**src/rtl/uart_pkg.sv**
```systemverilog
// Shared types and helpers for the UART transmit path.
package uart_pkg;

  typedef enum logic [2:0] {
    IDLE,
    START,
    DATA,
    PARITY,
    STOP
  } txState_t;

  localparam logic UART_IDLE_LEVEL = 1'b1;
  localparam int   MAX_DATA_BITS   = 9;
  localparam int   BIT_CNT_W       = 4;

  // Even parity makes the total count of ones even; odd parity inverts that bit.
  function automatic logic parity(input logic [MAX_DATA_BITS-1:0] data, input logic odd);
    return (^data) ^ odd;
  endfunction

endpackage

```
**src/rtl/uart_tx.sv**
```systemverilog
// UART transmit serializer: start, LSB-first data, optional parity, stop bits,
// timed by counting both edges of the baud generator's toggling output.
module uart_tx
  import uart_pkg::*;
#(
  parameter int DATA_BITS = 8,
  parameter int STOP_BITS = 1
) (
  input  logic                 clk_i,
  input  logic                 rst_i,
  input  logic [DATA_BITS-1:0] data_i,
  input  logic                 valid_i,
  output logic                 ready_o,
  input  logic                 parityEn_i,
  input  logic                 parityOdd_i,
  output logic                 baudEn_o,
  input  logic                 baudClk_i,
  output logic                 tx_o,
  output logic                 busy_o,
  output logic                 done_o
);

  txState_t               state_q, state_d;
  logic [DATA_BITS-1:0]   shift_q;
  logic                   par_en_q;
  logic                   par_bit_q;
  logic [BIT_CNT_W-1:0]   bit_cnt_q;
  logic                   stop_cnt_q;
  logic                   baud_clk_q;
  logic                   half_cnt_q;
  logic                   tx_q;
  logic                   done_q;

  logic edge_det, bit_tick, accept, last_data, last_stop;

  assign edge_det  = baudClk_i ^ baud_clk_q;
  assign bit_tick  = edge_det & half_cnt_q;
  assign accept    = valid_i & ready_o;
  assign last_data = (bit_cnt_q == BIT_CNT_W'(DATA_BITS - 1));
  assign last_stop = (stop_cnt_q == 1'(STOP_BITS - 1));

  // NOTE: sequential state uses non-blocking assignments so every register
  // samples pre-edge values regardless of statement order.
  always_ff @(posedge clk_i) begin
    if (rst_i) state_q <= IDLE;
    else       state_q <= state_d;
  end

  // NOTE: every always_comb output gets a default first so no path can infer a latch.
  always_comb begin
    state_d = state_q;
    unique case (state_q)
      IDLE:    if (accept) state_d = START;
      START:   if (bit_tick) state_d = DATA;
      DATA:    if (bit_tick && last_data) state_d = par_en_q ? PARITY : STOP;
      PARITY:  if (bit_tick) state_d = STOP;
      STOP:    if (bit_tick && last_stop) state_d = IDLE;
      default: state_d = IDLE;
    endcase
  end

  always_comb begin
    ready_o  = (state_q == IDLE);
    busy_o   = ~ready_o;
    baudEn_o = ~ready_o;
    tx_o     = tx_q;
    done_o   = done_q;
  end

  // Edge detector, counters and the serial line register.
  always_ff @(posedge clk_i) begin
    if (rst_i) begin
      tx_q       <= UART_IDLE_LEVEL;
      done_q     <= 1'b0;
      baud_clk_q <= 1'b0;
      half_cnt_q <= 1'b0;
      bit_cnt_q  <= '0;
      stop_cnt_q <= 1'b0;
    end else begin
      done_q <= 1'b0;
      // Idle holds the detector cleared so the first bit is phase-locked to accept.
      if (state_q == IDLE) begin
        baud_clk_q <= 1'b0;
        half_cnt_q <= 1'b0;
      end else begin
        baud_clk_q <= baudClk_i;
        half_cnt_q <= half_cnt_q ^ edge_det;
      end

      unique case (state_q)
        IDLE: tx_q <= accept ? 1'b0 : UART_IDLE_LEVEL;
        START: if (bit_tick) begin
          tx_q      <= shift_q[0];
          bit_cnt_q <= '0;
        end
        DATA: if (bit_tick) begin
          if (last_data) begin
            tx_q       <= par_en_q ? par_bit_q : UART_IDLE_LEVEL;
            stop_cnt_q <= 1'b0;
          end else begin
            tx_q      <= shift_q[0];
            bit_cnt_q <= bit_cnt_q + BIT_CNT_W'(1);
          end
        end
        PARITY: if (bit_tick) begin
          tx_q       <= UART_IDLE_LEVEL;
          stop_cnt_q <= 1'b0;
        end
        STOP: if (bit_tick) begin
          if (last_stop) done_q     <= 1'b1;
          else           stop_cnt_q <= stop_cnt_q + 1'b1;
        end
        default: tx_q <= UART_IDLE_LEVEL;
      endcase
    end
  end

  // NOTE: payload registers carry no reset; they are always loaded on accept
  // before being observed, so resetting them would only add logic.
  always_ff @(posedge clk_i) begin
    if (state_q == IDLE) begin
      if (accept) begin
        shift_q   <= data_i;
        par_en_q  <= parityEn_i;
        par_bit_q <= parity(MAX_DATA_BITS'(data_i), parityOdd_i);
      end
    end else if (bit_tick && (state_q == START || state_q == DATA)) begin
      shift_q <= shift_q >> 1;
    end
  end

endmodule

```
**config.mk**
```make
export PLATFORM = ihp-sg13g2
export DESIGN_NAME = uart_tx
export DESIGN_NICKNAME = d
export VERILOG_FILES = /design/src/rtl/uart_pkg.sv /design/src/rtl/uart_tx.sv
export SDC_FILE = /design/constraint.sdc
export NUM_CORES = 1
export LEC_CHECK = 0
export BUFFER_PORTS_ARGS = -buffer_cell sg13g2_buf_2
export CAP_MARGIN = 20
export CORE_MARGIN = 25
export CORE_UTILIZATION = 35
export DETAILED_ROUTE_END_ITERATION = 8
export PLACE_DENSITY_LB_ADDON = 0.3
export RECOVER_POWER = 100
export SLEW_MARGIN = 40
export SYNTH_ARGS = -nofsm -noshare
export SYNTH_HDL_FRONTEND = slang
export SYNTH_SLANG_ARGS = --single-unit
```
**constraint.sdc**
```tcl
create_clock -name clk_i -period 1.3 [get_ports clk_i]
set_input_delay 0.13 -clock clk_i [delete_from_list [all_inputs] [get_ports clk_i]]
set_output_delay 0.13 -clock clk_i [all_outputs]
set_load 0.005 [all_outputs]
```
==> impl_metrics.csv, run 1 <==
group,metric,value,unit
timing,relSlewSlack,90.2,%
floorplanning,fp.dieH,128,µm
critical_path,start_kind,"register",
global_routing,grt_pass1_wl,5550,µm
critical_path,cp_data_arrival_time,1250,ps
timing,finalSetupViolations,0,
place,detailed_place_hpwl,2790,µm
timing,fanout_violations,0,
cells_and_area,fillers,383,
routing,drcViolationCount,0,
yosys,ys_types,25,
clock_tree,cts_tree,"done",
cells_and_area,fin_area,2520,µm²
clock_tree,cts-htree-levels,2,
pwr,p_leak,214,nW
yosys,synth_warnings,1,
clock_tree,clock_latency,190,ps
critical_path,crit_required,1360,ps
routing,routed_wl,3430,µm
timing,hold_violations,0,
cells_and_area,n_antenna_cell,0,
clock_tree,cts_root_buf,"buf_4",
hold_path,hp-class,"input pin to register",
timing,worst_hold_slack,91.0,ps
routing,wl_per_cell,20.5,µm
clock_tree,cts_sinks,21,
timing,period_minus_slack,1190,ps
place,gp_congestion,0.476,
cells_and_area,nets,180,
floorplanning,tap_cells,0,
yosys,seq_area_frac_synth,48.1,%
clock_tree,cts_setup_buffers,0,
routing,vias_per_cell,5.34,
cells_and_area,synthToLayoutAreaGrowth,17.6,%
floorplanning,fp.coreArea,5840,µm²
global_routing,overflow,0,
floorplanning,start_util,36.6,%
timing,tns,0,ps
outcome,status,"complete, no violations",
timing,rsz0062_at_grt,"false",
cells_and_area,drive_gt1_share,13.2,%
yosys,synth_flop_cell,"dfrbpq_1",
timing,finClkSkew,2.66,ps
floorplanning,die_w,128,µm
place,portBuffers,18,
clock_tree,clk_pin_slew,40,ps
clock_tree,holdBufCountCts,0,
cells_and_area,multiInputGateArea,1020,µm²
cells_and_area,layout_common_cells,"21 x dfrbpq_1, 21 x tiehi, 16 x mux2_1, 15 x buf_2",
clock_tree,cts_buffers,5,
routing,first_iter_violations,71,
timing,min_period_over_period,91.3,%
yosys,synth_area,2140,µm²
run,cap_violations,0,
cells_and_area,regArea,1030,µm²
critical_path,crit_fanout,8,
yosys,synth_seq_cells,21,
pwr,worst_ir_drop_vdd,6.63,mV
global_routing,grtUsageTotal,3.10,%
timing,tightestPinTransition,246,ps
yosys,avgSynthCellArea,17.7,µm²
floorplanning,dieArea,16400,µm²
routing,vias,891,
timing,drv_slew,0,
floorplanning,io_pins,19,
floorplanning,rows,20,
global_routing,grt_pass1_vias,963,
place,place_area,2450,µm²
critical_path,critPathKind,"register to register",
timing,fmax,843,MHz
global_routing,antenna_found_initial,0,
critical_path,cp-end-kind,"register",
pwr,p_per_area,794,nW/µm²
routing,ant_nets,0,
global_routing,grt_max_degree,9,
clock_tree,clock_path_buffers,2,
clock_tree,post_cts_resized,0,
routing,dr.pass1.iters,4,
yosys,syn_inst,121,
-- power by group --
| part | total, mW | switching (mW) | internal (mW) |
|---|---|---|---|
| registers | 1.20 | 0.0763 | 1.12 |
| logic | 0.506 | 0.213 | 0.292 |
| clock network | 0.292 | 0.144 | 0.148 |
-- stage by stage --
stage	worst slack (ps)	instances	utilization [%]	power [mW]
after floorplan	220	141	-	1.59
after global placement	168	159	42.0	1.75
after detailed placement	140	159	42.0	1.76
after CTS	129	167	43.5	2.05
after global routing	29.5	167	43.1	2.12
final	113	167	43.1	2.00
-- final cells by class --
cell class,count,share of cell area [%]
flip-flops and latches,21,40.9
inverters,4,0.865
clock inverters,3,0.649
repair buffers,25,8.29
multi-input cells,88,40.4
clock buffers,5,2.88
tie cells,21,6.06
-- cell families after synthesis --
| group | after synthesis | share of synthesized area [%] |
|---|---|---|
| AOI/OAI and AO/OA | 19 | 8.90 |
| and+or+nand+nor | 41 | 17.0 |
| other | 1 | 0.339 |
| muxes | 16 | 13.6 |
| buffers and inverters | 11 | 3.90 |
| DFF | 21 | 48.1 |
| xor gates and xnor gates | 12 | 8.14 |
-- synthesized netlist by cell type, types with 3 or more instances --
cell,count,share of area (%)
a21o_1,3,1.8
dfrbpq_1,21,48
inv_1,4,1.0
nand2_2,3,1.5
xnor2_1,10,6.8
nor3_1,8,3.4
a21oi_1,10,4.2
o21ai_1,4,1.7
nand3_1,3,1.3
nand2_1,9,3.1
buf_1,4,1.4
nor2b_1,3,1.3
mux2_1,16,14
nor2_1,6,2.0
-- worst paths after layout --
check                         from                   endpoint  slack [ps]  depth (start not counted)
min                          rst_i  bit_cnt_q[0]$_SDFFE_PP0P_          90                          2
max reg2reg  baud_clk_q$_SDFF_PP0_  bit_cnt_q[1]$_SDFFE_PP0P_         110                          6
min reg2reg    par_bit_q$_DFFE_PP_        par_bit_q$_DFFE_PP_         290                          2
max          baud_clk_q$_SDFF_PP0_  bit_cnt_q[1]$_SDFFE_PP0P_         110                          6
-- state kept, by name, indices dropped and copies added (netlist names) --
signal,count
shift_q,8
bit_cnt_q,4
state_q,3
baud_clk_q,1
done_o,1
half_cnt_q,1
par_bit_q,1
par_en_q,1
tx_o,1
-- per-layer routing --
metal	routed length [µm]	part of all wire, %	global-route usage [%]
Metal2	1850	54	7.56
Metal3	1540	45	5.12
Metal4	39	1.1	0
Metal5	0	0	0
-- worst max-delay path: stages, from the launching register on --
cell,delay [ps]
dfrbpq_1,190
xor2_1,180
nand2_2,80
buf_1,140
nor3_1,250
a21oi_1,120
nor3_1,90
Power figures use the tool's default switching activity.
==> run 2, diff against run 1 <==
GPL_TIMING_DRIVEN = 0   (was unset)
==> impl_metrics.csv, run 2 (synthesized netlist as in run 1, its figures left out) <==
group,metric,value,unit
outcome,status,"complete, no violations",
hold_path,hp-class,"input pin to register",
cells_and_area,regMostFlops,"shift_q",
pwr,share_seq_of_total_power,58.4,%
timing,fanout_violations,0,
pwr,power.switching,448,µW
place,place_area,2470,µm²
cells_and_area,layout_common_cells,"21 x dfrbpq_1, 21 x tiehi, 16 x buf_2, 16 x mux2_1, 11 x buf_1",
floorplanning,die_w,128,µm
clock_tree,clk_pin_slew,40,ps
timing,fmax,839,MHz
global_routing,grt_pass1_vias,962,
clock_tree,cts-htree-levels,2,
cells_and_area,drive_gt1_share,16.8,%
clock_tree,holdBufCountCts,0,
critical_path,start_kind,"register",
clock_tree,cts_buffers,5,
clock_tree,cts_root_buf,"buf_4",
cells_and_area,fin_area,2600,µm²
critical_path,crit_fanout,8,
timing,setup_ws,108,ps
pwr,p_clk_share,14.4,%
routing,vias,902,
routing,ant_nets,0,
place,portBuffers,17,
timing,finClkSkew,3.51,ps
critical_path,cp-end-kind,"output port",
global_routing,antenna_found_initial,0,
timing,hold_violations,0,
routing,dr.pass1.iters,4,
floorplanning,tap_cells,0,
floorplanning,fp.dieH,128,µm
routing,drcViolationCount,0,
cells_and_area,regArea,1030,µm²
place,detailed_place_hpwl,2760,µm
critical_path,critPathMaxStageDelay,170,ps
pwr,power,2.05,mW
pwr,p_leak,212,nW
critical_path,slowest_stage,"dfrbpq_1",
cells_and_area,synthToLayoutAreaGrowth,21.6,%
timing,min_period_over_period,91.7,%
run,cap_violations,0,
routing,vias_per_cell,5.21,
critical_path,r2r_slack,110,ps
place,gp_congestion,0.497,
pwr,power.share.switching,21.9,%
critical_path,cp_data_arrival_time,1060,ps
timing,finalSetupViolations,0,
floorplanning,rows,20,
routing,wl_per_cell,20.4,µm
clock_tree,clock_path_buffers,2,
clock_tree,cts_sinks,21,
floorplanning,io_pins,19,
timing,worst_hold_slack,107,ps
global_routing,grtUsageTotal,3.32,%
cells_and_area,nets,186,
floorplanning,fp.coreArea,5840,µm²
cells_and_area,largest_reg_flops,8,
global_routing,grt_pass1_wl,5880,µm
clock_tree,cts_tree,"done",
critical_path,critical_path.cell_chain,"buf_2 -> buf_4 -> nor3_2 -> buf_2 -> buf_4 -> inv_1 -> buf_1 -> buf_2",
pwr,power.internal,1.60,mW
cells_and_area,fillers,365,
timing,relSlewSlack,90.9,%
routing,first_iter_violations,30,
pwr,pwr-share-comb,27.2,%
global_routing,grt_max_degree,9,
place,post-place-ws,-127,ps
critical_path,critPathKind,"register to output port",
timing,period_minus_slack,1190,ps
cells_and_area,top_regs,"shift_q: 8 flops, bit_cnt_q: 4 flops, state_q: 3 flops",
cells_and_area,n_antenna_cell,0,
critical_path,crit_required,1170,ps
timing,drv_slew,0,
clock_tree,clock_latency,190,ps
timing,tightestPinTransition,229,ps
pwr,p_per_area,787,nW/µm²
global_routing,overflow,0,
pwr,worst_ir_drop_vdd,6.09,mV
routing,routed_wl,3520,µm
critical_path,cpMostUsedCell,"buf_2",
cells_and_area,multiInputGateArea,1030,µm²
timing,tns,0,ps
floorplanning,start_util,36.6,%
timing,rsz0062_at_grt,"false",
floorplanning,dieArea,16400,µm²
==> run 2: cell count changes in the layout (fill, tap and decap cells not counted) <==
cell and change:
buf_2 +1, nor3_2 +1, buf_1 +1, nand2_2 +1, buf_4 +4, nand2_1 -1
nor3_1 -1
==> run 2: repair_timing <==
item	4_1_cts	5_1_grt
pin swaps	1	2
setup buffers	1	1
setup endpoints to repair	9	10
gates resized for setup	4	3
==> run 2: path summary, 6_finish.rpt <==
kind,start,to,cells past startpoint
setup / recovery,state_q[2]$_SDFFE_PP0P_,busy_o,8
hold / removal,baudClk_i,baud_clk_q$_SDFF_PP0_,2
setup reg to reg,baud_clk_q$_SDFF_PP0_,shift_q[3]$_DFFE_PP_,7
hold reg to reg,bit_cnt_q[1]$_SDFFE_PP0P_,bit_cnt_q[1]$_SDFFE_PP0P_,2
==> run 2: metal layers <==
| layer | wire length [µm] | GRT usage, % | vias to the layer above | part of all wire, % |
|---|---|---|---|---|
| Metal5 | 0 | 0 | - | 0 |
| Metal4 | 45 | 0 | 0 | 1.3 |
| Metal3 | 1570 | 5.47 | 14 | 45 |
| Metal2 | 1900 | 8.08 | 378 | 54 |
| Metal1 | - | - | 510 | - |
==> run 2: final cells by class <==
cell class | count | area share (%)
plain buffers | 7 | 2.37
clock inverters | 3 | 0.628
clock buffers | 5 | 2.79
inverters | 4 | 0.837
repair buffers | 24 | 8.51
flip-flops and latches | 21 | 39.5
multi-input cells | 88 | 39.5
tie cells | 21 | 5.86
==> run 2: power by group through the flow <==
stage	clock network [mW]	registers [mW]	logic [mW]
after global routing	0.338	1.21	0.621
after floorplan	0	1.18	0.412
after CTS	0.309	1.20	0.559
final	0.295	1.20	0.557
after detailed placement	0	1.21	0.539
after global placement	0	1.20	0.516
==> run 2: through the flow <==
step / util [%] / std cells
final: 44.5 / 173
after global routing: 44.5 / 173
after CTS: 44.3 / 172
after detailed placement: 42.4 / 163
after global placement: 41.7 / 158
after floorplan: - / 141
==> run 2: worst max-delay path: cells and delay by family (launching register included) <==
| kind | cells | cell delay, ps |
|---|---|---|
| simple gates | 1 | 100 |
| flops | 1 | 170 |
| buf+inv | 7 | 590 |
==> run 3, diff against run 2 <==
ABC_AREA = 1   (was unset)
CTS_BUF_LIST = sg13g2_buf_16   (was unset)
==> impl_metrics.csv, run 3 <==
group,metric,value,unit
outcome,status,"complete, no violations",
critical_path,critPathMaxStageDelay,230,ps
timing,fanout_violations,0,
timing,setup_ws,134,ps
floorplanning,dieArea,16900,µm²
clock_tree,cts_root_buf,"buf_16",
yosys,synth_area,2230,µm²
critical_path,r2r_slack,130,ps
critical_path,cp-end-kind,"register",
place,post-place-ws,-65.8,ps
pwr,p_clk_share,28.0,%
yosys,synth_area_leaders,"dfrbpq_1 46%, nand2_1 9.8%, a21oi_1 6.5%, nor2_1 6.2%, o21ai_1 4.5%",
critical_path,crit_fanout,8,
cells_and_area,final-instance-count-excl-fill,216,
cells_and_area,largest_reg_flops,8,
clock_tree,clock_path_buffers,2,
hold_path,hp-class,"input pin to register",
clock_tree,cts_tree,"done",
global_routing,grtUsageTotal,3.19,%
yosys,synth.largest_area_cell,"dfrbpq_1",
global_routing,overflow,0,
yosys,syn_inst,160,
place,portBuffers,18,
critical_path,crit_required,1320,ps
cells_and_area,synthToLayoutAreaGrowth,28.0,%
routing,routed_wl,3650,µm
place,gp_congestion,0.479,
yosys,synth_flop_cell,"dfrbpq_1",
timing,worst_hold_slack,165,ps
place,dp.cells,201,
pwr,share_seq_of_total_power,44.0,%
timing,finClkSkew,2.28,ps
timing,fmax,858,MHz
yosys,synth_warnings,1,
timing,finalSetupViolations,0,
critical_path,critPathLaunch,"state_q[0]$_SDFFE_PP0P_",
routing,ant_nets,0,
pwr,power.internal,2.05,mW
critical_path,critical_path.cell_chain,"nor2_2 -> nand2_2 -> buf_4 -> nor2_2 -> inv_2 -> nand2_2 -> buf_8 -> buf_2 -> nor2_1 -> a21oi_2",
cells_and_area,nets,229,
hold_path,holdCritStartpoint,"parityEn_i",
clock_tree,cts_buffers,5,
yosys,synth_common_cells,"30 x nand2_1, 21 x dfrbpq_1, 19 x nor2_1",
critical_path,critical_path_buf_inv_count,4,
cells_and_area,layout_common_cells,"30 x nand2_1, 21 x dfrbpq_1, 21 x tiehi, 20 x inv_1, 19 x nor2_1",
floorplanning,fp.coreArea,5990,µm²
global_routing,grt_pass1_vias,1124,
pwr,p_per_area,971,nW/µm²
yosys,synth.most_common_cell,"nand2_1",
yosys,seq_area_frac_synth,46.1,%
floorplanning,rows,20,
yosys,ys_types,23,
timing,relSlewSlack,92.3,%
routing,vias,1040,
timing,min_period_over_period,89.7,%
place,detailed_place_hpwl,2900,µm
clock_tree,clk_pin_slew,20,ps
routing,wl_per_cell,16.9,µm
cells_and_area,regMostFlops,"shift_q",
pwr,power,2.77,mW
floorplanning,io_pins,19,
floorplanning,fp.dieH,130,µm
timing,period_minus_slack,1170,ps
global_routing,grt_pass1_wl,6260,µm
clock_tree,clock_latency,130,ps
global_routing,grt_max_degree,9,
pwr,worst_ir_drop_vdd,6.92,mV
yosys,avgSynthCellArea,13.9,µm²
clock_tree,cts-htree-levels,2,
critical_path,slowest_stage,"dfrbpq_1",
run,cap_violations,0,
critical_path,rr_startpoint,"state_q[0]$_SDFFE_PP0P_",
cells_and_area,drive_gt1_share,15.7,%
floorplanning,die_w,130,µm
critical_path,cp_top_family,"simple AND/OR/NAND/NOR gates",
critical_path,start_kind,"register",
floorplanning,tap_cells,0,
clock_tree,cts_sinks,21,
pwr,power.switching,723,µW
global_routing,antenna_found_initial,0,
timing,tightestPinTransition,193,ps
pwr,power.share.switching,26.1,%
critical_path,critPathKind,"register to register",
yosys,synth_top_area_share,46.1,%
routing,vias_per_cell,4.81,
routing,first_iter_violations,29,
timing,hold_violations,0,
pwr,pwr-share-comb,27.9,%
floorplanning,start_util,37.2,%
cells_and_area,n_antenna_cell,0,
timing,rsz0062_at_grt,"false",
cells_and_area,top_regs,"shift_q: 8 flops, bit_cnt_q: 4 flops, state_q: 3 flops",
routing,drcViolationCount,0,
routing,dr.pass1.iters,4,
critical_path,cp_data_arrival_time,1180,ps
yosys,synth_seq_cells,21,
cells_and_area,mostFrequentLayoutCell,"nand2_1",
clock_tree,holdBufCountCts,0,
pwr,p_leak,212,nW
timing,drv_slew,0,
run 3: cell count changes after synthesis, sizes merged, moves of 8 or more:
cell	previous run	this run
mux2	16	0
inv	4	19
nand2	12	33
a21oi	10	18
nor2	6	22
run 3: area by class of cell:
class                           count  area (µm²)
Tie cell                           21         152
Fill cell                         357        3130
Buffer                              3        38.1
Clock inverter                      3        16.3
Sequential cell                    21        1030
Inverter                           19         107
Multi-Input combinational cell    116        1050
Clock buffer                        5         227
Timing Repair Buffer               28         238
run 3: path summary, 6_finish.rpt:
| kind | endpoint | depth (start not counted) |
|---|---|---|
| worst max-delay path | shift_q[6]$_DFFE_PP_ | 10 |
| worst max register to register | shift_q[6]$_DFFE_PP_ | 10 |
| worst min register to register | par_bit_q$_DFFE_PP_ | 2 |
| worst min-delay path | par_en_q$_DFFE_PP_ | 3 |
run 3: cell families (layout without fill, tap and decap cells):
logic type                count (synthesis)  after routing  share of synthesized area, %
DFF                                      21             21                          46.1
xor gates and xnor gates                  6              6                          3.91
other                                     1             21                         0.325
AOI/OAI and AO/OA                        29             29                          12.3
and+or+nand+nor                          81             81                          30.8
buffers and inverters                    22             58                          6.59
run 3: metrics by stage:
stage / instance area (µm²) / utilization [%] / setup TNS [ps]
final: 2850 / 47.7 / 0
after detailed placement: 2560 / 42.8 / -358
after floorplan: 2380 / - / 0
after global routing: 2850 / 47.7 / 0
after CTS: 2810 / 46.9 / 0
after global placement: 2540 / 42.4 / 0
run 3: power by group through the flow:
stage	clock [mW]	combinational, mW	sequential [mW]
finish	0.777	0.773	1.22
floorplan	0	0.537	1.21
CTS	0.796	0.754	1.22
detailed placement	0	0.744	1.23
global placement	0	0.715	1.23
global route	0.825	0.901	1.24
run 3: metal layers:
layer | share of wire [%] | vias up | wire (µm) | GRT usage (%)
Metal4 | 0 | 0 | 0 | 0
Metal2 | 55 | 424 | 2010 | 7.41
Metal5 | 0 | - | 0 | 0
Metal1 | - | 616 | - | -
Metal3 | 45 | 0 | 1640 | 5.55
run 3: worst register-to-register path, delay by kind of cell, from the launching register on:
| family | cells | stage delay, ps |
|---|---|---|
| and+or+nand+nor | 5 | 400 |
| buffers and inverters | 4 | 370 |
| DFF | 1 | 230 |
| AOI/OAI and AO/OA | 1 | 50 |
run 3: what timing repair did:
item	in CTS	in global routing
setup buffers	0	7
setup endpoints to repair	7	7
pin swaps	0	2
cloned	0	0
endpoints found under the hold margin	0	0
resized for setup	2	1
